### config.mk
export PLATFORM = ihp-sg13g2
export DESIGN_NAME = foreign_fetch_linequeue
export DESIGN_NICKNAME = d
export VERILOG_FILES = /design/src/rtl/foreign_fetch_linequeue.sv
export SDC_FILE = /design/constraint.sdc
export NUM_CORES = 2
export LEC_CHECK = 0
export BUFFER_PORTS_ARGS = -buffer_cell sg13g2_buf_2
export CORE_ASPECT_RATIO = 1.5
export CORE_MARGIN = 24
export CORE_UTILIZATION = 44
export CTS_BUF_LIST = sg13g2_buf_4
export DETAILED_ROUTE_END_ITERATION = 6
export HOLD_SLACK_MARGIN = 0.15
export SYNTH_ARGS = -nofsm -noshare
export SYNTH_HDL_FRONTEND = slang
export SYNTH_SLANG_ARGS = --single-unit
export TNS_END_PERCENT = 10
### constraint.sdc
create_clock -name clk -period 14.3 [get_ports clk]
set_input_delay 0.715 -clock clk [delete_from_list [all_inputs] [get_ports clk]]
set_output_delay 0.715 -clock clk [all_outputs]
set_load 0.005 [all_outputs]
### src/rtl/foreign_fetch_linequeue.sv
// Sequential-address line queue feeding the x86 length-decode stage.
// Optional same-cycle empty-queue bypass is enabled by defining FOREIGN_FQ_BYPASS_EN.
module foreign_fetch_linequeue #(
   parameter int unsigned DEPTH  = 4,
   parameter int unsigned ADDR_W = 48
) (
   input  logic                       clk,
   input  logic                       rst,
   input  logic [511:0]               line_in,
   input  logic                       line_in_en,
   input  logic [ADDR_W-1:0]          line_in_addr,
   input  logic                       line_in_fault,
   output logic                       line_in_rdy,
   input  logic                       follow_req,
   input  logic                       flush,
   input  logic [ADDR_W-1:0]          flush_addr,
   output logic [511:0]               data_out,
   output logic                       data_out_en,
   output logic [ADDR_W-1:0]          data_out_addr,
   output logic                       data_out_error,
   output logic                       seq_err,
   output logic                       ovf_err,
   output logic [$clog2(DEPTH+1)-1:0] fq_count
);

   localparam int unsigned PTR_W = $clog2(DEPTH);
   localparam int unsigned CNT_W = $clog2(DEPTH + 1);
   localparam int unsigned LA_W  = ADDR_W - 6;

   typedef enum logic [1:0] {StIdle, StRun, StHalt} state_e;

   state_e            state;
   logic [PTR_W-1:0]  head;
   logic [PTR_W-1:0]  tail;
   logic [CNT_W-1:0]  count;
   logic [LA_W-1:0]   expected_line;

   logic [511:0]      mem_line [DEPTH];
   logic [LA_W-1:0]   mem_addr [DEPTH];
   logic [DEPTH-1:0]  mem_fault;

   logic              in_seq;
   logic              push_try;
   logic              push_ok;
   logic              pop;
   logic              bypass;
   logic              enq;

   assign line_in_rdy = (state != StIdle) && (count < CNT_W'(DEPTH));
   assign fq_count    = count;

   assign in_seq   = (line_in_addr[ADDR_W-1:6] == expected_line);
   assign push_try = line_in_en && line_in_rdy && !flush;
   assign push_ok  = push_try && in_seq;
   assign pop      = follow_req && (count != '0) && (state == StRun) && !flush;

`ifdef FOREIGN_FQ_BYPASS_EN
   // Empty queue with a waiting request: hand the line straight to the decoder.
   assign bypass = push_ok && follow_req && (count == '0) && (state == StRun);
`else
   assign bypass = 1'b0;
`endif

   assign enq = push_ok && !bypass;

   // Storage carries no reset; entries are only read after being written.
   always_ff @(posedge clk) begin
      if (enq) begin
         mem_line[tail]  <= line_in;
         mem_addr[tail]  <= line_in_addr[ADDR_W-1:6];
         mem_fault[tail] <= line_in_fault;
      end
   end

   always_ff @(posedge clk or posedge rst) begin
      if (rst) begin
         state          <= StIdle;
         head           <= '0;
         tail           <= '0;
         count          <= '0;
         expected_line  <= '0;
         data_out       <= '0;
         data_out_addr  <= '0;
         data_out_en    <= 1'b0;
         data_out_error <= 1'b0;
         seq_err        <= 1'b0;
         ovf_err        <= 1'b0;
      end else begin
         data_out_en <= 1'b0;
         seq_err     <= 1'b0;
         if (line_in_en && !line_in_rdy && (state != StIdle)) begin
            ovf_err <= 1'b1;
         end
         if (flush) begin
            state         <= StRun;
            expected_line <= flush_addr[ADDR_W-1:6];
            count         <= '0;
            head          <= '0;
            tail          <= '0;
         end else begin
            if (push_try && !in_seq) begin
               seq_err <= 1'b1;
            end
            if (push_ok) begin
               expected_line <= expected_line + 1'b1;
            end
            if (enq) begin
               tail <= tail + 1'b1;
            end
            if (pop) begin
               data_out       <= mem_line[head];
               data_out_addr  <= {mem_addr[head], 6'b0};
               data_out_error <= mem_fault[head];
               data_out_en    <= 1'b1;
               head           <= head + 1'b1;
               if (mem_fault[head]) begin
                  state <= StHalt;
               end
            end
            if (bypass) begin
               data_out       <= line_in;
               data_out_addr  <= {line_in_addr[ADDR_W-1:6], 6'b0};
               data_out_error <= line_in_fault;
               data_out_en    <= 1'b1;
               if (line_in_fault) begin
                  state <= StHalt;
               end
            end
            if (enq && !pop) begin
               count <= count + 1'b1;
            end else if (pop && !enq) begin
               count <= count - 1'b1;
            end
         end
      end
   end

endmodule

### ihp-sg13g2_excerpts/config.mk
# Excerpt of ihp-sg13g2/config.mk
# A value set with ?= is a default, which the design's own settings replace.
export DONT_USE_CELLS += \
sg13g2_lgcp_1 \
sg13g2_sighold \
sg13g2_slgcp_1 \
sg13g2_dfrbp_2
export IO_PLACER_V ?= Metal2
export IO_PLACER_H ?= Metal3
export MIN_ROUTING_LAYER    ?= Metal2
export MAX_ROUTING_LAYER    ?= Metal5
### ihp-sg13g2_excerpts/tech.lef
# Excerpt of ihp-sg13g2/lef/sg13g2_tech.lef
LAYER Metal2
  TYPE ROUTING ;
  DIRECTION VERTICAL ;
  PITCH 0.48 ;
  WIDTH 0.20 ;
END Metal2
LAYER Metal3
  TYPE ROUTING ;
  DIRECTION HORIZONTAL ;
  PITCH 0.42 ;
  WIDTH 0.20 ;
END Metal3
LAYER Metal4
  TYPE ROUTING ;
  DIRECTION VERTICAL ;
  PITCH 0.48 ;
  WIDTH 0.20 ;
END Metal4
LAYER Metal5
  TYPE ROUTING ;
  DIRECTION HORIZONTAL ;
  PITCH 0.42 ;
  WIDTH 0.20 ;
END Metal5
# Excerpt of ihp-sg13g2/lef/sg13g2_stdcell.lef
SITE CoreSite
  CLASS CORE ;
  SIZE 0.48 BY 3.78 ;
END CoreSite
### ihp-sg13g2_excerpts/setRC.tcl
# Excerpt of ihp-sg13g2/setRC.tcl
# Resistance in kohm and capacitance in pF, per um of wire. Final timing uses extracted values instead.
set_layer_rc -layer Metal2 -resistance 2.53519E-03 -capacitance 1.69121E-04
set_layer_rc -layer Metal3 -resistance 1.54329E-03 -capacitance 1.82832E-04
set_layer_rc -layer Metal4 -resistance 6.31424E-04 -capacitance 1.66454E-04
set_layer_rc -layer Metal5 -resistance 6.84051E-04 -capacitance 8.57431E-05
set_wire_rc -signal -resistance 2.07259E-03 -capacitance 1.73072E-04
set_wire_rc -clock -resistance 2.48603E-03 -capacitance 1.44812E-04
### ihp-sg13g2_excerpts/cells.lib
/* Excerpt of the cell library that the flow read, with its values unchanged. It holds, for a
   selection of cell families, the type with the most instances after synthesis. It also covers part
   of the worst setup path after layout. Some of that path's arcs have their delay table, with only
   the index points near the path's slews and loads. Other cells, attributes and tables are omitted.
   */
/* ihp-sg13g2/lib/sg13g2_stdcell_typ_1p20V_25C.lib */
library (sg13g2_stdcell_typ_1p20V_25C) {
  delay_model : table_lookup;
  capacitive_load_unit (1,pf);
  leakage_power_unit : "1pW";
  time_unit : "1ns";
  voltage_unit : "1V";
  nom_temperature : 25;
  nom_voltage : 1.2;
  operating_conditions (sg13g2_stdcell_typ_1p20V_25C) {
    process : 1;
    temperature : 25;
    voltage : 1.2;
  }
  lu_table_template (TIMING_DELAY_7x7ds1) {
    variable_1 : input_net_transition;
    variable_2 : total_output_net_capacitance;
  }
  cell (sg13g2_buf_1) {
    area : 7.2576;
    cell_leakage_power : 110.317;
    pin (X) {
      direction : "output";
      function : "A";
    }
    pin (A) {
      direction : "input";
      capacitance : 0.00226339;
    }
  }
  cell (sg13g2_dfrbpq_1) {
    area : 48.9888;
    cell_leakage_power : 510.516;
    pin (Q) {
      direction : "output";
      function : "IQ";
    }
    pin (CLK) {
      direction : "input";
      capacitance : 0.00276968;
    }
    pin (D) {
      direction : "input";
      capacitance : 0.00141962;
    }
    pin (RESET_B) {
      direction : "input";
      capacitance : 0.00508666;
    }
    ff (IQ,IQN) {
      clear : "RESET_B'";
      clocked_on : "CLK";
      next_state : "D";
    }
  }
  cell (sg13g2_dlygate4sd3_1) {
    area : 16.3296;
    pin (X) {
      direction : "output";
      function : "A";
      timing () {
        related_pin : "A";
        timing_sense : positive_unate;
        timing_type : combinational;
        cell_rise (TIMING_DELAY_7x7ds1) {
          index_1 ("0.0186, 0.0966, 0.174");
          index_2 ("0.001, 0.0234");
          values ( \
            "0.345051, 0.422955", \
            "0.385669, 0.463611", \
            "0.415674, 0.493533" \
          );
        }
      }
    }
    pin (A) {
      direction : "input";
      capacitance : 0.00150175;
    }
  }
  cell (sg13g2_mux2_1) {
    area : 18.144;
    cell_leakage_power : 246.339;
    pin (X) {
      direction : "output";
      function : "(!S*A0)+(S*A1)";
    }
    pin (A0) {
      direction : "input";
      capacitance : 0.00278055;
    }
    pin (A1) {
      direction : "input";
      capacitance : 0.00288461;
    }
    pin (S) {
      direction : "input";
      capacitance : 0.00505031;
    }
  }
  cell (sg13g2_nand2b_1) {
    area : 9.072;
    pin (Y) {
      direction : "output";
      function : "!(!A_N*B)";
      timing () {
        related_pin : "B";
        timing_sense : negative_unate;
        timing_type : combinational;
        cell_fall (TIMING_DELAY_7x7ds1) {
          index_1 ("0.174, 0.3294");
          index_2 ("0.001, 0.0234, 0.039");
          values ( \
            "0.0754259, 0.198831, 0.266945", \
            "0.0940075, 0.24977, 0.326231" \
          );
        }
      }
    }
    pin (A_N) {
      direction : "input";
      capacitance : 0.00224218;
    }
    pin (B) {
      direction : "input";
      capacitance : 0.00302537;
    }
  }
  cell (sg13g2_nor4_2) {
    area : 21.7728;
    pin (Y) {
      direction : "output";
      function : "!(A+B+C+D)";
      timing () {
        related_pin : "A";
        timing_sense : negative_unate;
        timing_type : combinational;
        cell_rise (TIMING_DELAY_7x7ds1) {
          index_1 ("0.0966, 0.174, 0.3294");
          index_2 ("0.001, 0.0468, 0.078");
          values ( \
            "0.13666, 0.41212, 0.597162", \
            "0.153314, 0.431654, 0.616906", \
            "0.175937, 0.465974, 0.651832" \
          );
        }
      }
    }
    pin (A) {
      direction : "input";
      capacitance : 0.00575888;
    }
    pin (B) {
      direction : "input";
      capacitance : 0.00571716;
    }
    pin (C) {
      direction : "input";
      capacitance : 0.00567206;
    }
    pin (D) {
      direction : "input";
      capacitance : 0.00553397;
    }
  }
  cell (sg13g2_o21ai_1) {
    area : 9.072;
    cell_leakage_power : 126.64;
    pin (Y) {
      direction : "output";
      function : "!((A1+A2)*B1)";
    }
    pin (A1) {
      direction : "input";
      capacitance : 0.00337155;
    }
    pin (A2) {
      direction : "input";
      capacitance : 0.0033406;
    }
    pin (B1) {
      direction : "input";
      capacitance : 0.00320963;
    }
  }
  cell (sg13g2_xor2_1) {
    area : 14.5152;
    pin (X) {
      direction : "output";
      function : "(A^B)";
      timing () {
        related_pin : "B";
        timing_sense : non_unate;
        timing_type : combinational;
        cell_fall (TIMING_DELAY_7x7ds1) {
          index_1 ("0.0186, 0.0966, 0.174");
          index_2 ("0.001, 0.0234, 0.039, 0.0648");
          values ( \
            "0.0390439, 0.134151, 0.198205, 0.303748", \
            "0.0684126, 0.17613, 0.240803, 0.346388", \
            "0.0867431, 0.213214, 0.281447, 0.388427" \
          );
        }
      }
    }
    pin (A) {
      direction : "input";
      capacitance : 0.00574527;
    }
    pin (B) {
      direction : "input";
      capacitance : 0.00513561;
    }
  }
}
# The excerpt's cells in the synthesized netlist
[synth_cells_by_type] cell="dfrbpq_1" n=2829 area_um2=138589.3
[synth_cells_by_type] cell="mux2_1" n=2778 area_um2=50404.0
[synth_cells_by_type] cell="buf_1" n=709 area_um2=5145.6
[synth_cells_by_type] cell="o21ai_1" n=44 area_um2=399.2
[synth_cells_by_type] cell="xor2_1" n=43 area_um2=624.2
[synth_cells_by_type] cell="nor4_2" n=7 area_um2=152.4
[synth_cells_by_type] cell="nand2b_1" n=4 area_um2=36.3
[synth_cells_by_type] cell="other types (30)" n=1212 area_um2=31435.2
[synth_cells_by_type] cell="total" n=7626 area_um2=226786.2

# Worst setup path after layout, arc by arc
# With extracted wires. A load is pins plus wire; the timer also models wire resistance, so a delay can differ from the table's value at that load.
[layout_launch] kind="in2reg" input_arrival_ns=0.7150
[layout_arcs] cell="dlygate4sd3_1" arc="A to X" edge_in_out="rise to rise" input_wire_delay_ns=0.0002 in_slew_ns=0.0005 output_load_pF=0.0187 cell_delay_ns=0.3968
[layout_arcs] cell="buf_2" arc="A to X" edge_in_out="rise to rise" input_wire_delay_ns=0.0008 in_slew_ns=0.0944 output_load_pF=0.0472 cell_delay_ns=0.1631
[layout_arcs] cell="xor2_1" arc="B to X" edge_in_out="rise to fall" input_wire_delay_ns=0.0025 in_slew_ns=0.1030 output_load_pF=0.0240 cell_delay_ns=0.1815
[layout_arcs] cell="nor4_1" arc="C to Y" edge_in_out="fall to rise" input_wire_delay_ns=0.0008 in_slew_ns=0.1567 output_load_pF=0.0075 cell_delay_ns=0.2142
[layout_arcs] cell="nand3_1" arc="A to Y" edge_in_out="rise to fall" input_wire_delay_ns=0.0001 in_slew_ns=0.1892 output_load_pF=0.0186 cell_delay_ns=0.2209
[layout_arcs] cell="nor4_2" arc="A to Y" edge_in_out="fall to rise" input_wire_delay_ns=0.0007 in_slew_ns=0.1948 output_load_pF=0.0251 cell_delay_ns=0.3037
[layout_arcs] cell="nand2b_1" arc="B to Y" edge_in_out="rise to fall" input_wire_delay_ns=0.0003 in_slew_ns=0.2773 output_load_pF=0.0117 cell_delay_ns=0.1571
[layout_arcs] cell="nor2_2" arc="B to Y" edge_in_out="fall to rise" input_wire_delay_ns=0.0001 in_slew_ns=0.1095 output_load_pF=0.0720 cell_delay_ns=0.2789
[layout_arcs] cell="buf_1" arc="A to X" edge_in_out="rise to rise" input_wire_delay_ns=0.0003 in_slew_ns=0.3082 output_load_pF=0.0912 cell_delay_ns=0.3835
[layout_arcs] cell="buf_1" arc="A to X" edge_in_out="rise to rise" input_wire_delay_ns=0.0012 in_slew_ns=0.3742 output_load_pF=0.0687 cell_delay_ns=0.3332
[layout_arcs] cell="buf_1" arc="A to X" edge_in_out="rise to rise" input_wire_delay_ns=0.0038 in_slew_ns=0.2840 output_load_pF=0.0420 cell_delay_ns=0.2447
[layout_arcs] cell="buf_1" arc="A to X" edge_in_out="rise to rise" input_wire_delay_ns=0.0014 in_slew_ns=0.1771 output_load_pF=0.0435 cell_delay_ns=0.2270
[layout_arcs] cell="buf_1" arc="A to X" edge_in_out="rise to rise" input_wire_delay_ns=0.0010 in_slew_ns=0.1827 output_load_pF=0.0514 cell_delay_ns=0.2500
[layout_arcs] cell="buf_1" arc="A to X" edge_in_out="rise to rise" input_wire_delay_ns=0.0016 in_slew_ns=0.2144 output_load_pF=0.0572 cell_delay_ns=0.2727
[layout_arcs] cell="buf_1" arc="A to X" edge_in_out="rise to rise" input_wire_delay_ns=0.0013 in_slew_ns=0.2376 output_load_pF=0.0557 cell_delay_ns=0.2727
[layout_arcs] cell="buf_1" arc="A to X" edge_in_out="rise to rise" input_wire_delay_ns=0.0020 in_slew_ns=0.2315 output_load_pF=0.0561 cell_delay_ns=0.2730
[layout_arcs] cell="buf_1" arc="A to X" edge_in_out="rise to rise" input_wire_delay_ns=0.0013 in_slew_ns=0.2330 output_load_pF=0.0501 cell_delay_ns=0.2567
[layout_arcs] cell="mux2_1" arc="S to X" edge_in_out="rise to fall" input_wire_delay_ns=0.0009 in_slew_ns=0.2091 output_load_pF=0.0045 cell_delay_ns=0.2104
[layout_path_end] arrival_time_ns=5.3752 t_required_ns=14.9484 setup_slack_ns=9.5732

==> summary.md <==
Prevailing post-synth register cell: dfrbpq_1. The flow inserted 0 tap cells. The die is 927 µm tall. Of all cell types, the one taking the most synthesized area is dfrbpq_1.

The tools report the setup total negative slack as 0 ns. The power density relative to cell area works out to 55.3 nW/µm². In this run the worst path has a maximum fanout of 8. The slowest stage of the critical path is the dlygate4sd3_1 cell.

The total routing resource utilization after global routing is 10.2%, and the pin count of the biggest net entering global routing is 17. For this configuration, the core starts out at a cell density of 44.3%. Fraction of final layout cells sized beyond drive strength 1: 15.4%. The run gives 0.00228 V as the peak supply drop. Traced cell by cell, the critical path runs through dlygate4sd3_1, buf_2, xor2_1, nor4_1, nand3_1, nor4_2, nand2b_1, nor2_2, buf_1, buf_1, buf_1, buf_1, buf_1, buf_1, buf_1, buf_1, buf_1, mux2_1.

The first-pass GRT wire length was 690 mm. The tools report the insertion delay to the later sink of the worst-skew pair as 0.78 ns. For the data arrival at the endpoint of the critical path, the log shows 5.38 ns.

The number of max-fanout violations in the final report was 8; the via count of the first global-routing pass was 80.6k. Counting the fill cells in the layout gives 26.3k. Dividing the detail-routed wire length by the instance count gives 39.6 µm. After layout, the worst setup slack is 9.57 ns. The clock tree root driver cell was buf_4. The total DRC errors in the routed layout came out at 0.

The longest individual stage delay on the worst path was 0.40 ns. The analysis attributes to cell leakage a power of 17,000 nW. The clock period could shrink to 4.73 ns.

In this design, the critical path's most frequently occurring cell is buf_1. The flow ran to the end, but the final reports show violations. Data on the critical path is required at its endpoint by 14.95 ns. The number of cells produced by synthesis was 7,626; the pre-CTS worst setup slack was 8.98 ns.

For this run, the register share of the synthesized area comes to 61.1%. The final setup violation count was 0. The total power consumption of the routed design is 0.0147 W, and the wire length on Metal4 is 3.66 mm.

The synthesized netlist contains 37 unique library cells. The floorplan step defined a die boundary enclosing 588,000 µm². The number of cells in the finished layout apart from fillers is 12.2k, and the clock-pin slew reported for the worst setup and hold paths after clock tree synthesis is 0.05 ns. The tool flagged a number of max-cap violations equal to 0. The average instance area after synthesis is 29.7 µm², and the number of primary I/O pins is 1,182. The final layout contains routed wiring with a total length of 482 mm.

Detailed placement ended at an HPWL of 381 mm. The endpoint type of the worst setup path is a register. Buffers inserted during clock tree synthesis total 598. Synthesis inferred 2,829 register bits.

Metal2 is the most crowded layer. The logs give 43 for the number of antenna violations at the first check in global routing and 0.212 GHz for the highest attainable clock frequency. The signed area change from the synthesized netlist to the final layout is 17.6%. The worst hold path belongs to the class register to register. The tools report the worst clock skew as 0.0410 ns. The overall overflow remaining after global route came out at 0.

The tools report the amount of wire on Metal3 after detailed routing as 225 mm. Setup repair after global routing left no endpoint under its margin. The worst setup path is launched from an input port.

The pre-antenna-repair detailed-routing pass consisted of 5 iterations. The floorplan step set the die width to 634 µm. The clock passes through at most 4 buffers. The count of buffers added on input and output ports is 1,163. The count of nets left with antenna violations once routing finished came out at 0. The final reports fail on max-fanout violations. The run gives 2,829 as the number of clock sinks.

In this run the tightest slew margin relative to its limit is 74.2%. The net count of the finished layout is 12.5k. For the Metal2 track demand over resource, the log shows 24.1%. The first routing iteration left 2,821 violations. The initialized floorplan defines 231 standard-cell rows.

The tools report the final estimated routing congestion in global placement as 0.600. The logs give 512,000 µm² for the area of the core and 7 for the H-tree depth. TritonCTS built the clock tree.

The number of placed instances, taps included, is 10.7k. The routed layout has 70.4k vias. The final hold violation count was 0. The tools report the Metal3 track demand over resource in global routing as 17.3%. After synthesis, the most frequently instantiated cells are dfrbpq_1, mux2_1, buf_1, mux4_1, buf_8.

After detailed routing, the number of vias per cell comes to 5.78. Yosys attributes the largest share of cell area to dfrbpq_1, mux2_1, mux4_1. Count of yosys warnings during synthesis: 1.

The type of the worst setup path is input port to register. Summing every instance area after synthesis gives 227,000 µm². After synthesis, the largest area contributor takes up 61.1% of total cell area. In the post-synthesis netlist, the cell with the most instances is dfrbpq_1. The tools report the max-slew violation total from the final report as 0. The worst path uses 33.1% of the clock period.

For the pin with the worst max-slew slack, the measured transition is 0.648 ns. Global routing Metal4 resource utilization: 0.0535%. The Metal2 wire length came out at 253 mm.
-- worst paths after layout --
kind	slack (ns)	end	cells after the start	from
max	9.57	mem_line[0][38]	18	line_in_addr[38]
max in group asynchronous	11.36	data_out[137]	12	rst
min reg2reg	0.29	ovf_err	1	ovf_err
min in group asynchronous	0.60	data_out[263]	3	rst
min	0.29	ovf_err	1	ovf_err
max reg2reg	9.87	mem_line[0][38]	16	expected_line[39]
-- power breakdown --
group	switching [W]	internal (W)
combinational	0.000211	0.000146
clock	0.00197	0.00172
sequential	0.00000946	0.0107
total	0.00219	0.0125
-- layout by cell type, fill, tap and decap left out, types with 3 or more instances in the layout --
cell              n
buf_4           649
buf_1           759
nand3_1          26
and3_1            4
or2_1             7
mux2_1         2778
xor2_1           43
nand3b_1          4
nor4_1            8
a21oi_1          25
nand4_1          10
tiehi          2220
a21o_1            7
o21ai_1          44
antennanp         6
mux4_1          555
nor2_1           28
nand2_1          39
xnor2_1           3
inv_2            42
nand2b_1          4
inv_1           215
a22oi_1          30
dlygate4sd3_1   600
nor2b_1          14
dfrbpq_1       2829
nor3_1            5
buf_2          1163
inv_4            11
tielo             6
or3_1             3
and2_1           11
nor4_2            7
-- critical path: cells and delay by family --
| family | cells | cell delay, ns |
|---|---|---|
| AND/OR/NAND/NOR | 5 | 1.17 |
| multiplexers | 1 | 0.21 |
| buffers and inverters | 11 | 3.06 |
| XOR/XNOR | 1 | 0.18 |
-- cells by family after synthesis --
| family | after synthesis | share of synthesized area, % |
|---|---|---|
| mux | 3333 | 31.5 |
| flops | 2829 | 61.1 |
| buf+inv | 1131 | 5.83 |
| simple gates | 178 | 0.742 |
| compound gates | 107 | 0.465 |
| xor+xnor | 46 | 0.294 |
| other cells | 2 | 0.00640 |
-- per-layer routing --
layer	part of all wire, %	up-vias
Metal4	0.76	66
Metal1	-	36800
Metal5	0.098	-
Metal2	52	32900
Metal3	47	552
-- state kept, by name, indices dropped and copies added, names as in the netlist --
register,cells
data_out,512
data_out_addr,42
data_out_en,1
data_out_error,1
expected_line,42
fq_count,3
head,2
mem_addr,168
mem_fault,4
mem_line,2048
ovf_err,1
seq_err,1
state,2
tail,2
-- per-stage QoR --
step	util [%]	hold slack [ns]	cell area, µm²
finish	52.1	0.295	267000
floorplan	-	0.273	243000
global route	52.1	0.152	267000
detailed placement	48.1	0.275	246000
global placement	48.1	0.276	246000
CTS	52.1	0.198	267000
-- cell type report --
type | count | area (µm²) | share of cell area [%]
timing repair buffer | 2522 | 25900 | 9.70
tie | 2226 | 16200 | 6.06
clock buffer | 649 | 9420 | 3.53
clock inverter | 231 | 1390 | 0.523
inverter | 37 | 201 | 0.0755
antenna | 6 | 32.7 | 0.0122
sequential | 2829 | 139000 | 52.0
multi-input combinational | 3664 | 75000 | 28.1
-- what timing repair did --
| item | CTS | global route |
|---|---|---|
| hold buffers | 600 | 0 |
| setup buffers | 0 | 0 |
| hold endpoints to repair | 2268 | 0 |
| gates resized for setup | 0 | 0 |
| setup endpoints to repair | 0 | 0 |
Note: power is estimated with default switching activity, not from simulation.
